**src/rtl/wb_arbiter_pkg.sv**
```systemverilog
// Shared types for the two-master Wishbone arbiter in front of the SRAM port.
// Defines the FSM states, the master index type and the default bus widths.
package wb_arbiter_pkg;

    localparam int DEF_ADDR_WIDTH = 23;
    localparam int DEF_DATA_WIDTH = 8;

    typedef enum logic [1:0] {
        IDLE  = 2'd0,
        BUSY  = 2'd1,
        DRAIN = 2'd2
    } arb_state_t;

    typedef enum logic {
        M0 = 1'b0,
        M1 = 1'b1
    } master_t;

    function automatic master_t other(input master_t m);
        return (m == M0) ? M1 : M0;
    endfunction

endpackage

```
**src/rtl/wb_if.sv**
```systemverilog
// Pipelined Wishbone link. dat_m carries write data (master to slave) and
// dat_s carries read data (slave to master).
interface wb_if
    import wb_arbiter_pkg::*;
#(
    parameter int ADDR_WIDTH = DEF_ADDR_WIDTH,
    parameter int DATA_WIDTH = DEF_DATA_WIDTH
);
    logic                  cyc;
    logic                  stb;
    logic                  we;
    logic [ADDR_WIDTH-1:0] adr;
    logic [DATA_WIDTH-1:0] dat_m;
    logic [DATA_WIDTH-1:0] dat_s;
    logic                  ack;
    logic                  err;
    logic                  rty;
    logic                  stall;

    modport master (
        output cyc, stb, we, adr, dat_m,
        input  dat_s, ack, err, rty, stall
    );

    modport slave (
        input  cyc, stb, we, adr, dat_m,
        output dat_s, ack, err, rty, stall
    );
endinterface

```
**src/rtl/wb_txn_tracker.sv**
```systemverilog
// Counts accepted-but-unanswered strobes and runs the no-response watchdog.
// Responses that arrive with nothing outstanding do not move the counter.
module wb_txn_tracker
    import wb_arbiter_pkg::*;
#(
    parameter int MAX_OUTSTANDING = 3,
    parameter int TIMEOUT         = 255
) (
    input  logic       clk_i,
    input  logic       rst_ni,
    input  logic       accept,
    input  logic       response,
    input  logic       clear,
    output logic [2:0] count,
    output logic       full,
    output logic       empty,
    output logic       timeout,
    output logic       resp_valid
);
    logic [7:0] timer;

    assign empty      = (count == 3'd0);
    assign full       = (count == 3'(MAX_OUTSTANDING));
    assign timeout    = (timer == 8'(TIMEOUT));
    assign resp_valid = response & ~empty;

    always_ff @(posedge clk_i or negedge rst_ni) begin
        if (!rst_ni) begin
            count <= 3'd0;
            timer <= 8'd0;
        end else if (clear) begin
            count <= 3'd0;
            timer <= 8'd0;
        end else begin
            if (accept && !resp_valid) begin
                count <= count + 3'd1;
            end else if (!accept && resp_valid) begin
                count <= count - 3'd1;
            end
            // Any response, even a stray one, proves the slave is alive.
            if (empty || response) begin
                timer <= 8'd0;
            end else begin
                timer <= timer + 8'd1;
            end
        end
    end
endmodule

```
**src/rtl/wb_arbiter.sv**
```systemverilog
// Round-robin arbiter sharing one pipelined Wishbone slave between two masters.
// A grant lasts a whole cyc session; orphaned responses are drained before regrant.
module wb_arbiter
    import wb_arbiter_pkg::*;
#(
    parameter int ADDR_WIDTH      = DEF_ADDR_WIDTH,
    parameter int DATA_WIDTH      = DEF_DATA_WIDTH,
    parameter int MAX_OUTSTANDING = 3,
    parameter int TIMEOUT         = 255
) (
    input logic clk_i,
    input logic rst_ni,
    wb_if.slave  m0,
    wb_if.slave  m1,
    wb_if.master s
);
    arb_state_t state;
    master_t    owner;
    master_t    last;

    logic [2:0] count;
    logic       full;
    logic       empty;
    logic       timeout;
    logic       resp_valid;
    logic       accept;
    logic       response;
    logic       clear;
    logic       drain_done;

    logic                  own_cyc;
    logic                  own_stb;
    logic                  own_we;
    logic [ADDR_WIDTH-1:0] own_adr;
    logic [DATA_WIDTH-1:0] own_dat;

    logic                  s_cyc_c;
    logic                  s_stb_c;
    logic                  s_we_c;
    logic [ADDR_WIDTH-1:0] s_adr_c;
    logic [DATA_WIDTH-1:0] s_dat_c;
    logic                  rsp_stall;
    logic                  rsp_ack;
    logic                  rsp_err;
    logic                  rsp_rty;
    logic                  m0_sel;
    logic                  m1_sel;

    assign own_cyc = (owner == M1) ? m1.cyc   : m0.cyc;
    assign own_stb = (owner == M1) ? m1.stb   : m0.stb;
    assign own_we  = (owner == M1) ? m1.we    : m0.we;
    assign own_adr = (owner == M1) ? m1.adr   : m0.adr;
    assign own_dat = (owner == M1) ? m1.dat_m : m0.dat_m;

    assign response   = s.ack | s.err | s.rty;
    assign accept     = s_stb_c & ~s.stall;
    assign clear      = timeout & (state != IDLE);
    assign drain_done = empty | ((count == 3'd1) & resp_valid);

    wb_txn_tracker #(
        .MAX_OUTSTANDING (MAX_OUTSTANDING),
        .TIMEOUT         (TIMEOUT)
    ) u_tracker (
        .clk_i      (clk_i),
        .rst_ni     (rst_ni),
        .accept     (accept),
        .response   (response),
        .clear      (clear),
        .count      (count),
        .full       (full),
        .empty      (empty),
        .timeout    (timeout),
        .resp_valid (resp_valid)
    );

    always_comb begin
        s_cyc_c   = 1'b0;
        s_stb_c   = 1'b0;
        s_we_c    = 1'b0;
        s_adr_c   = '0;
        s_dat_c   = '0;
        rsp_stall = 1'b1;
        rsp_ack   = 1'b0;
        rsp_err   = 1'b0;
        rsp_rty   = 1'b0;
        case (state)
            BUSY: begin
                if (timeout) begin
                    // Watchdog abort: release the slave and report the failure.
                    rsp_err = 1'b1;
                end else begin
                    s_cyc_c   = own_cyc;
                    s_stb_c   = own_cyc & own_stb & ~full;
                    s_we_c    = own_we;
                    s_adr_c   = own_adr;
                    s_dat_c   = own_dat;
                    rsp_stall = s.stall | full;
                    rsp_ack   = s.ack & ~empty;
                    rsp_err   = s.err & ~empty;
                    rsp_rty   = s.rty & ~empty;
                end
            end
            DRAIN: begin
                s_cyc_c = 1'b1;
            end
            default: begin
            end
        endcase
    end

    assign s.cyc   = s_cyc_c;
    assign s.stb   = s_stb_c;
    assign s.we    = s_we_c;
    assign s.adr   = s_adr_c;
    assign s.dat_m = s_dat_c;

    assign m0_sel = (state == BUSY) && (owner == M0);
    assign m1_sel = (state == BUSY) && (owner == M1);

    assign m0.stall = m0_sel ? rsp_stall : 1'b1;
    assign m0.ack   = m0_sel & rsp_ack;
    assign m0.err   = m0_sel & rsp_err;
    assign m0.rty   = m0_sel & rsp_rty;
    assign m0.dat_s = s.dat_s;

    assign m1.stall = m1_sel ? rsp_stall : 1'b1;
    assign m1.ack   = m1_sel & rsp_ack;
    assign m1.err   = m1_sel & rsp_err;
    assign m1.rty   = m1_sel & rsp_rty;
    assign m1.dat_s = s.dat_s;

    always_ff @(posedge clk_i or negedge rst_ni) begin
        if (!rst_ni) begin
            state <= IDLE;
            owner <= M0;
            last  <= M1;
        end else begin
            case (state)
                IDLE: begin
                    if (m0.cyc && m1.cyc) begin
                        owner <= other(last);
                        last  <= other(last);
                        state <= BUSY;
                    end else if (m0.cyc) begin
                        owner <= M0;
                        last  <= M0;
                        state <= BUSY;
                    end else if (m1.cyc) begin
                        owner <= M1;
                        last  <= M1;
                        state <= BUSY;
                    end
                end
                BUSY: begin
                    if (timeout) begin
                        state <= IDLE;
                    end else if (!own_cyc) begin
                        state <= drain_done ? IDLE : DRAIN;
                    end
                end
                DRAIN: begin
                    if (timeout || drain_done) begin
                        state <= IDLE;
                    end
                end
                default: state <= IDLE;
            endcase
        end
    end
endmodule

```
**src/flat_wrapper.sv**
```systemverilog
// flat-port wrapper written by rule: the top's interface ports become plain ports
module wb_arbiter_flat import wb_arbiter_pkg::*;
#(
    parameter int ADDR_WIDTH      = DEF_ADDR_WIDTH,
    parameter int DATA_WIDTH      = DEF_DATA_WIDTH,
    parameter int MAX_OUTSTANDING = 3,
    parameter int TIMEOUT         = 255
)
  (clk_i, rst_ni, m0_cyc, m0_stb, m0_we, m0_adr, m0_dat_m, m0_dat_s, m0_ack, m0_err, m0_rty, m0_stall, m1_cyc, m1_stb, m1_we, m1_adr, m1_dat_m, m1_dat_s, m1_ack, m1_err, m1_rty, m1_stall, s_cyc, s_stb, s_we, s_adr, s_dat_m, s_dat_s, s_ack, s_err, s_rty, s_stall);
  wb_if #(.ADDR_WIDTH(ADDR_WIDTH), .DATA_WIDTH(DATA_WIDTH)) m0_i ();
  wb_if #(.ADDR_WIDTH(ADDR_WIDTH), .DATA_WIDTH(DATA_WIDTH)) m1_i ();
  wb_if #(.ADDR_WIDTH(ADDR_WIDTH), .DATA_WIDTH(DATA_WIDTH)) s_i ();
  input logic clk_i;
  input logic rst_ni;
  input wire logic [$bits(m0_i.cyc)-1:0] m0_cyc;
  input wire logic [$bits(m0_i.stb)-1:0] m0_stb;
  input wire logic [$bits(m0_i.we)-1:0] m0_we;
  input wire logic [$bits(m0_i.adr)-1:0] m0_adr;
  input wire logic [$bits(m0_i.dat_m)-1:0] m0_dat_m;
  output wire logic [$bits(m0_i.dat_s)-1:0] m0_dat_s;
  output wire logic [$bits(m0_i.ack)-1:0] m0_ack;
  output wire logic [$bits(m0_i.err)-1:0] m0_err;
  output wire logic [$bits(m0_i.rty)-1:0] m0_rty;
  output wire logic [$bits(m0_i.stall)-1:0] m0_stall;
  input wire logic [$bits(m1_i.cyc)-1:0] m1_cyc;
  input wire logic [$bits(m1_i.stb)-1:0] m1_stb;
  input wire logic [$bits(m1_i.we)-1:0] m1_we;
  input wire logic [$bits(m1_i.adr)-1:0] m1_adr;
  input wire logic [$bits(m1_i.dat_m)-1:0] m1_dat_m;
  output wire logic [$bits(m1_i.dat_s)-1:0] m1_dat_s;
  output wire logic [$bits(m1_i.ack)-1:0] m1_ack;
  output wire logic [$bits(m1_i.err)-1:0] m1_err;
  output wire logic [$bits(m1_i.rty)-1:0] m1_rty;
  output wire logic [$bits(m1_i.stall)-1:0] m1_stall;
  output wire logic [$bits(s_i.cyc)-1:0] s_cyc;
  output wire logic [$bits(s_i.stb)-1:0] s_stb;
  output wire logic [$bits(s_i.we)-1:0] s_we;
  output wire logic [$bits(s_i.adr)-1:0] s_adr;
  output wire logic [$bits(s_i.dat_m)-1:0] s_dat_m;
  input wire logic [$bits(s_i.dat_s)-1:0] s_dat_s;
  input wire logic [$bits(s_i.ack)-1:0] s_ack;
  input wire logic [$bits(s_i.err)-1:0] s_err;
  input wire logic [$bits(s_i.rty)-1:0] s_rty;
  input wire logic [$bits(s_i.stall)-1:0] s_stall;
  assign m0_i.cyc = m0_cyc;
  assign m0_i.stb = m0_stb;
  assign m0_i.we = m0_we;
  assign m0_i.adr = m0_adr;
  assign m0_i.dat_m = m0_dat_m;
  assign m0_dat_s = m0_i.dat_s;
  assign m0_ack = m0_i.ack;
  assign m0_err = m0_i.err;
  assign m0_rty = m0_i.rty;
  assign m0_stall = m0_i.stall;
  assign m1_i.cyc = m1_cyc;
  assign m1_i.stb = m1_stb;
  assign m1_i.we = m1_we;
  assign m1_i.adr = m1_adr;
  assign m1_i.dat_m = m1_dat_m;
  assign m1_dat_s = m1_i.dat_s;
  assign m1_ack = m1_i.ack;
  assign m1_err = m1_i.err;
  assign m1_rty = m1_i.rty;
  assign m1_stall = m1_i.stall;
  assign s_cyc = s_i.cyc;
  assign s_stb = s_i.stb;
  assign s_we = s_i.we;
  assign s_adr = s_i.adr;
  assign s_dat_m = s_i.dat_m;
  assign s_i.dat_s = s_dat_s;
  assign s_i.ack = s_ack;
  assign s_i.err = s_err;
  assign s_i.rty = s_rty;
  assign s_i.stall = s_stall;
  wb_arbiter #(.ADDR_WIDTH(ADDR_WIDTH), .DATA_WIDTH(DATA_WIDTH), .MAX_OUTSTANDING(MAX_OUTSTANDING), .TIMEOUT(TIMEOUT)) u_core (.clk_i(clk_i), .rst_ni(rst_ni), .m0(m0_i), .m1(m1_i), .s(s_i));
endmodule
```
**config.mk**
```make
export PLATFORM = ihp-sg13g2
export DESIGN_NAME = wb_arbiter_flat
export DESIGN_NICKNAME = d
export VERILOG_FILES = /design/src/rtl/wb_arbiter_pkg.sv /design/src/rtl/wb_if.sv /design/src/rtl/wb_txn_tracker.sv /design/src/rtl/wb_arbiter.sv /design/src/flat_wrapper.sv
export SDC_FILE = /design/constraint.sdc
export NUM_CORES = 1
export LEC_CHECK = 0
export BUFFER_PORTS_ARGS = -buffer_cell sg13g2_buf_4
export CAP_MARGIN = 20
export CORE_MARGIN = 35
export CORE_UTILIZATION = 30
export CTS_CLUSTER_SIZE = 6
export DETAILED_ROUTE_END_ITERATION = 8
export HOLD_SLACK_MARGIN = 0.08
export PLACE_DENSITY = 0.74
export SLEW_MARGIN = 20
export SYNTH_ARGS = -nofsm -noshare
export SYNTH_HDL_FRONTEND = slang
export SYNTH_SLANG_ARGS = --single-unit
```
**constraint.sdc**
```tcl
create_clock -name clk_i -period 1.57 [get_ports clk_i]
set_clock_uncertainty 0.1 [all_clocks]
set_input_delay 0.157 -clock clk_i [delete_from_list [all_inputs] [get_ports clk_i]]
set_output_delay 0.157 -clock clk_i [all_outputs]
set_load 0.05 [all_outputs]
```
## Word level (Yosys, flattened, before mapping)

Cells that the tools add are included.

- Flip-flop bits (word level): 15
- Bits in latches: 0
- Bits in writable memories: 0
- Memory bits (read-only): 0
- Bits of input ports: 82
- Output and inout bits: 58
- Word-level logic and storage cells: 97
- Memories: 0

- $add $sub $neg: 3
- Multiply operators: 0
- Divide/modulo/power cells: 0
- Magnitude comparators: 0
- Eq/ne operators: 8
- Shifts and indexed selects: 0
- Mux-type cells: 42
- Bitwise gates (word level): 23
- Reduce and logical (&&, ||, !) cells: 16

Operators with widths:

| kind | number |
|---|---|
| $mux W23 | 3 |
| $mux W8 | 5 |
| $mux W1 | 22 |
| $and A1 B1 Y1 | 15 |
| $mux W2 | 7 |
| $mux W3 | 3 |
| $add A8 B1 Y8 const B | 1 |
| $eq A8 B8 Y1 const B | 1 |
| $pmux W2 S3 | 1 |
| $reduce_bool A3 Y1 | 2 |
| $logic_and A1 B1 Y1 | 5 |
| $ne A4 B3 Y1 const B | 1 |
| $not A1 Y1 | 4 |
| $or A1 B1 Y1 | 4 |
| $add A3 B1 Y3 const B | 1 |
| $eq A3 B1 Y1 const B | 1 |
| $eq A3 B2 Y1 const B | 1 |
| $logic_not A3 Y1 | 1 |
| $ne A3 B2 Y1 const B | 1 |
| $reduce_and A3 Y1 | 1 |
| $sub A3 B1 Y3 const B | 1 |
| $eq A2 B1 Y1 const B | 1 |
| $eq A2 B2 Y1 const B | 1 |
| $logic_not A1 Y1 | 2 |
| 6 further kinds | 7 |

## Logic depth before layout (Yosys ltp)

Gate-level depths: netlist of run 1.

- Depth in word-level cells: 11
- Gate-level depth with buffers: 5
- Gate-level depth less buffers: 5

## Cells and area by module

Synthesis of run 1 repeated with hierarchy kept, for this count alone.

- Cells, all modules: 227
- Area total of the unflattened synthesis: 2712.5 um^2

Modules (own cells, without submodules):

| module | times used | cells each | area an instance (um^2) | seq. area each (um^2) |
|---|---|---|---|---|
| wb_arbiter | 1 | 167 | 1687.3 | 196.0 |
| wb_txn_tracker | 1 | 60 | 1025.1 | 538.9 |

## Least setup slack after synthesis of run 1

Ideal clock, no wire load.

- Path type: reg2out
- Start: register u_core.owner
- End: output m1_ack
- Arrival time: 1.337 ns
- Required time: 1.313 ns
- Setup slack: -0.024 ns
- Cell stages (with the launch flop): 5
- Buffers on the path: 2
- Cell sequence: dfrbpq_1 > buf_1 > inv_1 > buf_1 > nor4_1

- Cells in the longest elaborated chain, start to end: 2

Ends and longest elaborated chain:

| item | RTL line | text |
|---|---|---|
| start: declaration | wb_arbiter.sv:18 | `master_t owner;` |
| start signal: assignment | wb_arbiter.sv:141 | `owner <= other(last);` |
| $logic_and A1 B1 Y1 | wb_arbiter.sv:118 | `assign m1_sel = (state == BUSY) && (owner == M1);` |
| $and A1 B1 Y1 | wb_arbiter.sv:127 | `assign m1.ack = m1_sel & rsp_ack;` |
| end: declaration | flat_wrapper.sv:31 | `output wire logic [$bits(m1_i.ack)-1:0] m1_ack;` |

No other way between the ends.

## Worst setup path in the final report of run 1

- Start: register u_core.u_tracker.timer[7]
- End: output s_adr[16]

- Cells in the longest elaborated chain, start to end: 3

Ends and longest elaborated chain:

| item | RTL line | text |
|---|---|---|
| start: declaration | wb_txn_tracker.sv:20 | `logic [7:0] timer;` |
| start signal: assignment | wb_txn_tracker.sv:44 | `timer <= timer + 8'd1;` |
| $eq A8 B8 Y1 | wb_txn_tracker.sv:24 | `assign timeout = (timer == 8'(TIMEOUT));` |
| $mux W23 | wb_arbiter.sv:88 | `if (timeout) begin` |
| $mux W23 | wb_arbiter.sv:86 | `case (state)` |
| end: declaration | flat_wrapper.sv:38 | `output wire logic [$bits(s_i.adr)-1:0] s_adr;` |

No other way between the ends.

==> flow_summary_export.csv, run 1 <==
group,metric,value,unit
routing,routedWlPerCell,31.03,microns
status,outcome,"completed",
logic_synthesis,syn-num-nets,305,
routing,wl_metal4,58,microns
global_routing,overflow,0,
routing,first_pass_iters,4,
finish,syn2layout_area_growth,70.44,%
critical_path,crit_path_start,"u_core.u_tracker.timer[7]",
floorplanning,ios,140,
global_routing,grt_usage,5.227,%
finish,fillers,471,
routing,metal3_length,3.891,mm
floorplanning,die_y,162.7,microns
logic_synthesis,syn_avg_cell_area,11.56,sq um
finish,diodes,0,
power,power,0.003380,W
run,max_cap_violations,0,
timing,worst_pin_slew,298.3,ps
power,p_leak,265.8,nW
critical_path,startpoint_type,"flip-flop",
clocking,numCtsBuffers,5,
critical_path,r2r_cells,6,
placed_design,dp_hpwl,9.652,mm
critical_path,cp-endpoint,"s_adr[16]",
critical_path,cp_max_fo,8,
timing,drv_fanout,0,
routing,wirelength_metal2,6.785,mm
global_routing,grt_pass1_wl,14.55,mm
timing,maxSlewViolCount,0,
finish,fin_nets,429,
placed_design,place_inst,334,
floorplanning,dieArea,26470,sq um
logic_synthesis,yosysUniqueCellTypes,27,
finish,final_cell_count_no_fill,346,
clocking,cts_max_level,2,
critical_path,crit_arrival,1220,ps
placed_design,port_buffers,115,
logic_synthesis,syn-cell-area,2578,sq um
power,ir_drop,0.01233,V
routing,drt_iter0_markers,103,
clocking,cts_tree,"built",
floorplanning,rows,23,
finish,ff_latch_area,734.8,sq um
floorplanning,start_util,32.01,%
global_routing,first_global_vias,1901,
timing,max_freq,676.2,MHz
clocking,clockBufferDepth,2,
routing,dr_total_vias,1863,
worst_hold_path,min_path_type,"reg -> reg",
finish,layout-drive-gt1-share,37.86,%
timing,tns,0,ps
timing,setup_violations,0,
critical_path,worstSetupPathType,"reg -> out",
timing,finalHoldViolations,0,
logic_synthesis,yosysWarnings,1,
timing,finalCritPeriodShare,94.19,%
logic_synthesis,synth_seq_cells,15,
global_routing,antenna_found_initial,0,
timing,min_period,1479,ps
clocking,clkSlewWorstSetupHoldPaths,40,ps
routing,routed_wirelength,10.74,mm
critical_path,end_kind,"primary output",
timing,max-slew-margin-rel,88.10,%
clocking,cts_sinks,15,
clocking,worstSkewPairLatency,190,ps
routing,vias_per_cell,5.384,
logic_synthesis,syn_inst,223,
placed_design,gp_congestion,0.5721,
routing,final_antenna_net_count,0,
floorplanning,core_region_area,8054,sq um
floorplanning,taps,0,
finish,multi_input_area,1615,sq um
power,power_density,769.1,nW/um^2
clocking,cts-root-buf,"buf_4",
critical_path,r2r_slack,260,ps
global_routing,grt_max_degree,9,
logic_synthesis,yosysSeqAreaShare,28.50,%
routing,drc,0,
critical_path,timing.rr.start,"u_core.u_tracker.timer[1]",
floorplanning,die_w,162.7,microns
critical_path,critPathRequiredTime,1310,ps
critical_path,r2r-end,"u_core.u_tracker.count[1]",
==> state kept, by name (all words and copies together), names as in the netlist <==
register,cells
u_core.u_tracker.timer,8
u_core.u_tracker.count,3
u_core.last,1
u_core.owner,1
u_core.state,2
==> placed cells by master, fill, tap and decap left out <==
| cell type | n |
|---|---|
| inv_1 | 7 |
| nand2_1 | 14 |
| a221oi_1 | 1 |
| nor3_1 | 7 |
| and2_1 | 34 |
| and4_1 | 2 |
| dfrbpq_1 | 15 |
| nor4_1 | 5 |
| nand3b_1 | 1 |
| o21ai_1 | 4 |
| nand4_1 | 2 |
| mux2_1 | 3 |
| dlygate4sd3_1 | 3 |
| or3_1 | 1 |
| nor3_2 | 1 |
| xor2_1 | 3 |
| buf_4 | 120 |
| nor2_1 | 47 |
| nand3_1 | 1 |
| mux2_2 | 1 |
| buf_2 | 6 |
| a21o_2 | 1 |
| a21oi_1 | 34 |
| buf_8 | 1 |
| xnor2_1 | 5 |
| or2_1 | 2 |
| nand2b_2 | 1 |
| nand2b_1 | 2 |
| nor2b_1 | 2 |
| buf_1 | 19 |
| a22oi_1 | 1 |
==> power by group <==
group | switching (W) | internal [W]
registers | 0.0000609 | 0.000635
logic | 0.00151 | 0.000956
clock network | 0.0000967 | 0.000119
==> cell usage after synthesis (all sizes together) <==
cell type   n  area, sq um
and2       34        308.4
buf        27        203.2
inv         6        32.66
xor2        3        43.55
or2         2        18.14
nand4       2        21.77
a221oi      1        14.52
nor2b       2        18.14
nor3        8        79.83
nand3b      1        12.70
nand2      14        101.6
xnor2       5        72.58
nand3       1        9.072
or3         1        12.70
a22oi       1        10.85
a21o        1        12.70
nor2       47        341.1
a21oi      34        308.4
and4        2        29.03
nor4        5        54.43
mux2        4        74.39
dfrbpq     15        734.8
nand2b      3        27.22
o21ai       4        36.29
==> how the worst min path moves through the flow <==
stage           startpoint          end  depth (start not counted)
6_report       u_core.last  u_core.last                          1
5_1_grt        u_core.last  u_core.last                          1
4_1_cts        u_core.last  u_core.last                          1
3_5_place_dp   u_core.last  u_core.last                          1
3_3_place_gp   u_core.last  u_core.last                          1
2_1_floorplan       rst_ni  u_core.last                          0
==> cells by family after synthesis <==
kind of cell    count (synthesis)  share of synthesized area (%)
xor+xnor                        8                          4.504
buf+inv                        33                          9.149
simple gates                  122                          40.11
compound gates                 41                          14.85
mux                             4                          2.885
flops                          15                          28.50
==> layout make-up <==
type,count,share of cell area (%)
repair buffers,144,44.01
multi-input cells,175,36.75
flip-flops and latches,15,16.72
clock buffers,5,1.652
inverters,6,0.7432
clock inverters,1,0.1239
==> repair_timing <==
item | in CTS | in global routing
setup buffers | 0 | 3
hold buffers | 3 | 0
hold endpoints to repair | 5 | 0
pin swaps | 0 | 3
resized for setup | 1 | 3
endpoints found under the setup margin | 19 | 23
==> per-stage QoR <==
stage	cell area [sq um]	setup WS, ps	utilization [%]	hold WS, ps
finish	4394	91.15	54.56	196.8
global route	4394	-1.218	54.56	214.4
CTS	4364	25.58	54.18	199.5
detailed placement	4235	177.2	52.58	188.9
global placement	4235	209.4	52.58	185.6
floorplan	2578	-24.13	-	154.0
==> worst max-delay path, stage by stage (launching register included) <==
cell and delay, ps:
dfrbpq_1 220, and4_1 120, a21o_2 170, buf_8 90, buf_2 100, buf_2 110
nor2_1 80, buf_4 140
==> per-layer routing <==
metal	vias up	part of all wire, %	global-route usage, %
Metal1	978	-	-
Metal2	868	63	14.57
Metal3	17	36	7.143
Metal4	0	0.54	0.01683
Metal5	-	0	0
No activity file was read; power rests on OpenSTA's default activity.
==> run 2, diff against run 1 <==
--- a/config.mk
+++ b/config.mk
@@ -13,6 +13,8 @@
 export DETAILED_ROUTE_END_ITERATION = 8
 export HOLD_SLACK_MARGIN = 0.08
 export PLACE_DENSITY = 0.74
+export RECOVER_POWER = 100
+export REMOVE_ABC_BUFFERS = 1
 export SLEW_MARGIN = 20
 export SYNTH_ARGS = -nofsm -noshare
 export SYNTH_HDL_FRONTEND = slang
==> flow_summary_export.csv, run 2 (synthesis results as in run 1) <==
group,metric,value,unit
finish,layout_common_cells,"109 x buf_4, 47 x nor2_1, 34 x and2_1, 34 x a21oi_1, 18 x buf_1",
floorplanning,die_y,162.7,microns
floorplanning,dieArea,26470,sq um
clocking,numCtsBuffers,5,
critical_path,critPathRequiredTime,1310,ps
critical_path,end_kind,"primary output",
clocking,clockBufferDepth,2,
finish,fin_nets,424,
critical_path,startpoint_type,"flip-flop",
status,outcome,"completed",
critical_path,cpPeakStageDelay,220,ps
finish,reg.largest.list,"u_core.u_tracker.timer x8, u_core.u_tracker.count x3, u_core.state x2",
power,power_density,773.1,nW/um^2
routing,dr_total_vias,1802,
placed_design,place_worst_setup_slack,219.7,ps
clocking,cts_max_level,2,
finish,fillers,476,
finish,syn2layout_area_growth,67.70,%
critical_path,cp_num_buf_inv,2,
critical_path,cp_common_cell,"buf_4",
critical_path,r2r_cells,5,
global_routing,antenna_found_initial,0,
routing,routedWlPerCell,31.61,microns
critical_path,worstSetupPathType,"reg -> out",
worst_hold_path,min_path_type,"in -> reg",
timing,finalHoldViolations,0,
critical_path,r2r_slack,260,ps
timing,drv_fanout,0,
finish,ff_latch_area,734.8,sq um
routing,final_antenna_net_count,0,
power,power,0.003343,W
floorplanning,start_util,32.01,%
placed_design,port_buffers,115,
critical_path,worst-path-stages,5,
global_routing,overflow,0,
critical_path,crit_path_start,"u_core.u_tracker.timer[0]",
timing,finalWorstSetupSlack,85.02,ps
routing,vias_per_cell,5.284,
timing,setup_violations,0,
global_routing,grt_pass1_wl,14.41,mm
critical_path,crit_family,"simple AND/OR/NAND/NOR gates",
routing,routed_wirelength,10.78,mm
clocking,cts-root-buf,"buf_4",
finish,diodes,0,
clocking,cts_sinks,15,
power,ir_drop,0.008408,V
critical_path,r2r-end,"u_core.u_tracker.count[1]",
run,max_cap_violations,0,
placed_design,dp_hpwl,9.683,mm
floorplanning,ios,140,
floorplanning,die_w,162.7,microns
floorplanning,rows,23,
critical_path,cp_max_fo,8,
finish,largest_reg_flops,8,
global_routing,first_global_vias,1829,
timing,worst_pin_slew,341.4,ps
timing,hold_slack,197.8,ps
finish,layout-drive-gt1-share,36.95,%
timing,min_period,1485,ps
floorplanning,taps,0,
timing,finalCritPeriodShare,94.58,%
timing,max_freq,673.4,MHz
floorplanning,core_region_area,8054,sq um
critical_path,worst_path_max_delay_cell,"dfrbpq_1",
clocking,worstSkewPairLatency,180,ps
critical_path,crit_arrival,1230,ps
finish,layout_commonest_cell,"buf_4",
routing,drc,0,
placed_design,gp_congestion,0.6080,
global_routing,grt_max_degree,9,
critical_path,cp-endpoint,"m0_rty",
clocking,clkSlewWorstSetupHoldPaths,40,ps
clocking,cts_tree,"built",
critical_path,timing.rr.start,"u_core.u_tracker.timer[0]",
critical_path,crit_chain,"and4_1, a21o_2, buf_4, nor4_1, buf_4",
power,p_leak,268.7,nW
routing,first_pass_iters,4,
timing,maxSlewViolCount,0,
routing,drt_iter0_markers,78,
finish,multi_input_area,1618,sq um
finish,largest-register,"u_core.u_tracker.timer",
timing,max-slew-margin-rel,86.39,%
global_routing,grt_usage,5.145,%
## run 2: cell count changes in the layout (fill, tap and decap cells not counted)
cell      delta
buf_8        +2
nor4_1       -1
nand2b_2     -1
nand2b_1     +1
buf_2        +5
mux2_2       -1
nor4_2       +1
buf_4       -11
mux2_1       +1
buf_1        -1
## run 2: area by class of cell
type                    count  area share, %
repair buffers            139          43.01
multi-input cells         175          37.43
clock buffers               5          1.679
flip-flops and latches     15          17.00
inverters                   6         0.7553
clock inverters             1         0.1259
## run 2: worst min path at each step
stage / start / endpoint / slack, ps / cells past startpoint
floorplan: rst_ni / u_core.last / 150 / 0
CTS: s_stall / u_core.u_tracker.count[2] / 190 / 6
finish: s_stall / u_core.u_tracker.count[2] / 200 / 6
global route: s_stall / u_core.u_tracker.count[2] / 200 / 6
global placement: u_core.last / u_core.last / 180 / 1
detailed placement: u_core.last / u_core.last / 190 / 1
## run 2: repair_timing
item | 4_1_cts | 5_1_grt
setup buffers | 0 | 2
endpoints found under the setup margin | 0 | 33
endpoints found under the hold margin | 5 | 0
resized for setup | 0 | 4
hold buffers | 3 | 0
## run 2: where the power goes
group,internal (W),switching (W)
combinational,0.000919,0.00152
clock,0.000118,0.0000874
sequential,0.000636,0.0000577
## run 2: worst min-delay path, cell delays in order
cell and delay [ps]:
buf_4 60, inv_1 30, nand4_1 50, o21ai_1 60, o21ai_1 40, nor3_1 30
## run 2: layer usage
layer   share of wire, %  up-vias  wire [microns]  track usage (%)
Metal1                 -      966               -                -
Metal2                56      810            6009            13.02
Metal3                43       26            4650            8.082
Metal4               1.1        0             119                0
Metal5                 0        -               0                0
## run 2: through the flow
stage / area (sq um) / TNS [ps] / cells / util (%)
floorplan: 2375 / -3752 / 196 / -
global placement: 4237 / 0 / 330 / 52.60
detailed placement: 4237 / 0 / 330 / 52.60
CTS: 4364 / 0 / 339 / 54.18
global route: 4324 / -28.02 / 341 / 53.68
finish: 4324 / 0 / 341 / 53.68
==> run 3, diff against run 2 <==
==> constraint.sdc (replaced) <==
create_clock -name clk_i -period 1.8 [get_ports clk_i]
set_clock_uncertainty 0.1 [all_clocks]
set_input_delay 0.18 -clock clk_i [delete_from_list [all_inputs] [get_ports clk_i]]
set_output_delay 0.18 -clock clk_i [all_outputs]
set_load 0.05 [all_outputs]
==> flow_summary_export.csv, run 3 (synthesis results as in run 1) <==
group,metric,value,unit
placed_design,port_buffers,115,
critical_path,worstSetupPathType,"reg -> out",
routing,drc,0,
critical_path,cp_max_fo,8,
routing,first_pass_iters,4,
critical_path,worst-path-stages,7,
global_routing,antenna_found_initial,0,
floorplanning,start_util,32.01,%
power,clock_power_share,6.9,%
critical_path,crit_family,"buffers and inverters",
run,max_cap_violations,0,
power,ir_drop,0.007047,V
clocking,clkSlewWorstSetupHoldPaths,40,ps
routing,drt_iter0_markers,91,
floorplanning,dieArea,26470,sq um
global_routing,grt_usage,5.164,%
power,power_density,661.6,nW/um^2
power,p_leak,276.1,nW
timing,finalCritPeriodShare,91.94,%
global_routing,grt_max_degree,10,
finish,multi_input_area,1602,sq um
finish,fillers,510,
routing,dr_total_vias,1828,
critical_path,crit_chain,"and4_1, a21o_2, buf_1, buf_1, buf_2, nor2_1, buf_2",
timing,drv_fanout,0,
worst_hold_path,min_path_type,"in -> reg",
routing,routedWlPerCell,31.64,microns
clocking,worstSkewPairLatency,180,ps
status,outcome,"completed",
finish,fin_nets,421,
power,pwr-share-seq,22.8,%
clocking,cts_tree,"built",
power,pwr-share-comb,70.3,%
routing,final_antenna_net_count,0,
finish,largest_reg_flops,8,
critical_path,critPathRequiredTime,1520,ps
clocking,cts_max_level,2,
timing,rsz0062_at_grt,"false",
global_routing,first_global_vias,1896,
finish,layout_commonest_cell,"buf_4",
clocking,clockBufferDepth,2,
routing,vias_per_cell,5.408,
finish,syn2layout_area_growth,55.17,%
critical_path,end_kind,"primary output",
timing,finalHoldViolations,0,
timing,setup_violations,0,
global_routing,grt_use_metal3,8.135,%
floorplanning,taps,0,
power,intPower,0.001226,W
critical_path,startpoint_type,"flip-flop",
global_routing,overflow,0,
timing,min_period,1655,ps
floorplanning,ios,140,
timing,hold_slack,99.32,ps
placed_design,dp_hpwl,9.744,mm
timing,maxSlewViolCount,0,
global_routing,grt_use_metal2,13.04,%
critical_path,cp_num_buf_inv,4,
timing,max-slew-margin-rel,88.45,%
clocking,cts_setup_buffers,0,
timing,tns,0,ps
floorplanning,die_y,162.7,microns
global_routing,grt_pass1_wl,14.52,mm
finish,layout-drive-gt1-share,26.63,%
critical_path,crit_arrival,1380,ps
critical_path,cpPeakStageDelay,240,ps
critical_path,r2r_cells,5,
worst_hold_path,hold_depth,3,
placed_design,gp_congestion,0.6086,
timing,max_freq,604.2,MHz
power,p_sw,0.001421,W
finish,layout_common_cells,"80 x buf_4, 52 x buf_1, 47 x nor2_1",
clocking,numCtsBuffers,5,
finish,diodes,0,
critical_path,r2r_slack,490,ps
floorplanning,core_region_area,8054,sq um
floorplanning,rows,23,
floorplanning,die_w,162.7,microns
clocking,cts_sinks,15,
critical_path,worst_path_max_delay_cell,"dfrbpq_1",
finish,reg.largest.list,"u_core.u_tracker.timer x8, u_core.u_tracker.count x3, u_core.state x2",
global_routing,grt-busiest-layer,"Metal2",
global_routing,grt_use_metal4,0,%
power,swShare,53.69,%
finish,ff_latch_area,734.8,sq um
clocking,cts-root-buf,"buf_4",
finish,largest-register,"u_core.u_tracker.timer",
timing,worst_pin_slew,289.5,ps
routing,routed_wirelength,10.69,mm
run 3: cell types whose count changed in the layout (fill, tap and decap cells not counted), sizes merged:
cell,change
buf,-1
dlygate4sd2,+1
dlygate4sd3,-3
run 3: metrics by stage:
step           setup WS (ps)  utilization (%)  area [sq um]  total power [W]  instances
2_1_floorplan         -224.2                -          2375         0.001832        196
3_3_place_gp           398.7            52.04          4191         0.002704        331
3_5_place_dp           316.9            52.04          4191         0.002715        331
4_1_cts                110.7            53.01          4269         0.002899        337
5_1_grt                26.35            49.67          4001         0.002816        338
6_report               145.0            49.67          4001         0.002647        338
run 3: layout make-up:
cell class	instances	share of cell area [%]
multi-input cells	175	40.05
repair buffers	136	38.82
flip-flops and latches	15	18.37
clock buffers	5	1.814
inverters	6	0.8163
clock inverters	1	0.1361
run 3: routing by layer:
layer | share of wire, % | wire length (microns) | vias to the layer above
Metal3 | 44 | 4653 | 48
Metal5 | 0 | 0 | -
Metal2 | 54 | 5822 | 818
Metal1 | - | - | 962
Metal4 | 2.0 | 218 | 0
run 3: power by group through the flow:
stage	clock, W	combinational (W)	sequential, W
2_1_floorplan	0	0.00120	0.000631
3_3_place_gp	0	0.00210	0.000608
3_5_place_dp	0	0.00210	0.000610
4_1_cts	0.000184	0.00211	0.000606
5_1_grt	0.000196	0.00201	0.000614
6_report	0.000182	0.00186	0.000605
run 3: worst paths after layout:
path,startpoint,end
max in group asynchronous,rst_ni,u_core.u_tracker.timer[6]
worst max-delay path,u_core.u_tracker.timer[0],s_adr[9]
worst min-delay path,m0_cyc,u_core.last
worst min register to register,u_core.last,u_core.last
min in group asynchronous,rst_ni,u_core.last
worst max register to register,u_core.u_tracker.timer[0],u_core.u_tracker.count[1]
run 3: worst min-delay path, delay by kind of cell:
family,cells,cell delay (ps)
buffers and inverters,1,60
and+or+nand+nor,1,50
AOI/OAI and AO/OA,1,50
run 3: timing repair:
item,4_1_cts,5_1_grt
gates resized for setup,0,2
endpoints found under the hold margin,0,0
hold buffers,0,0
endpoints found under the setup margin,0,8
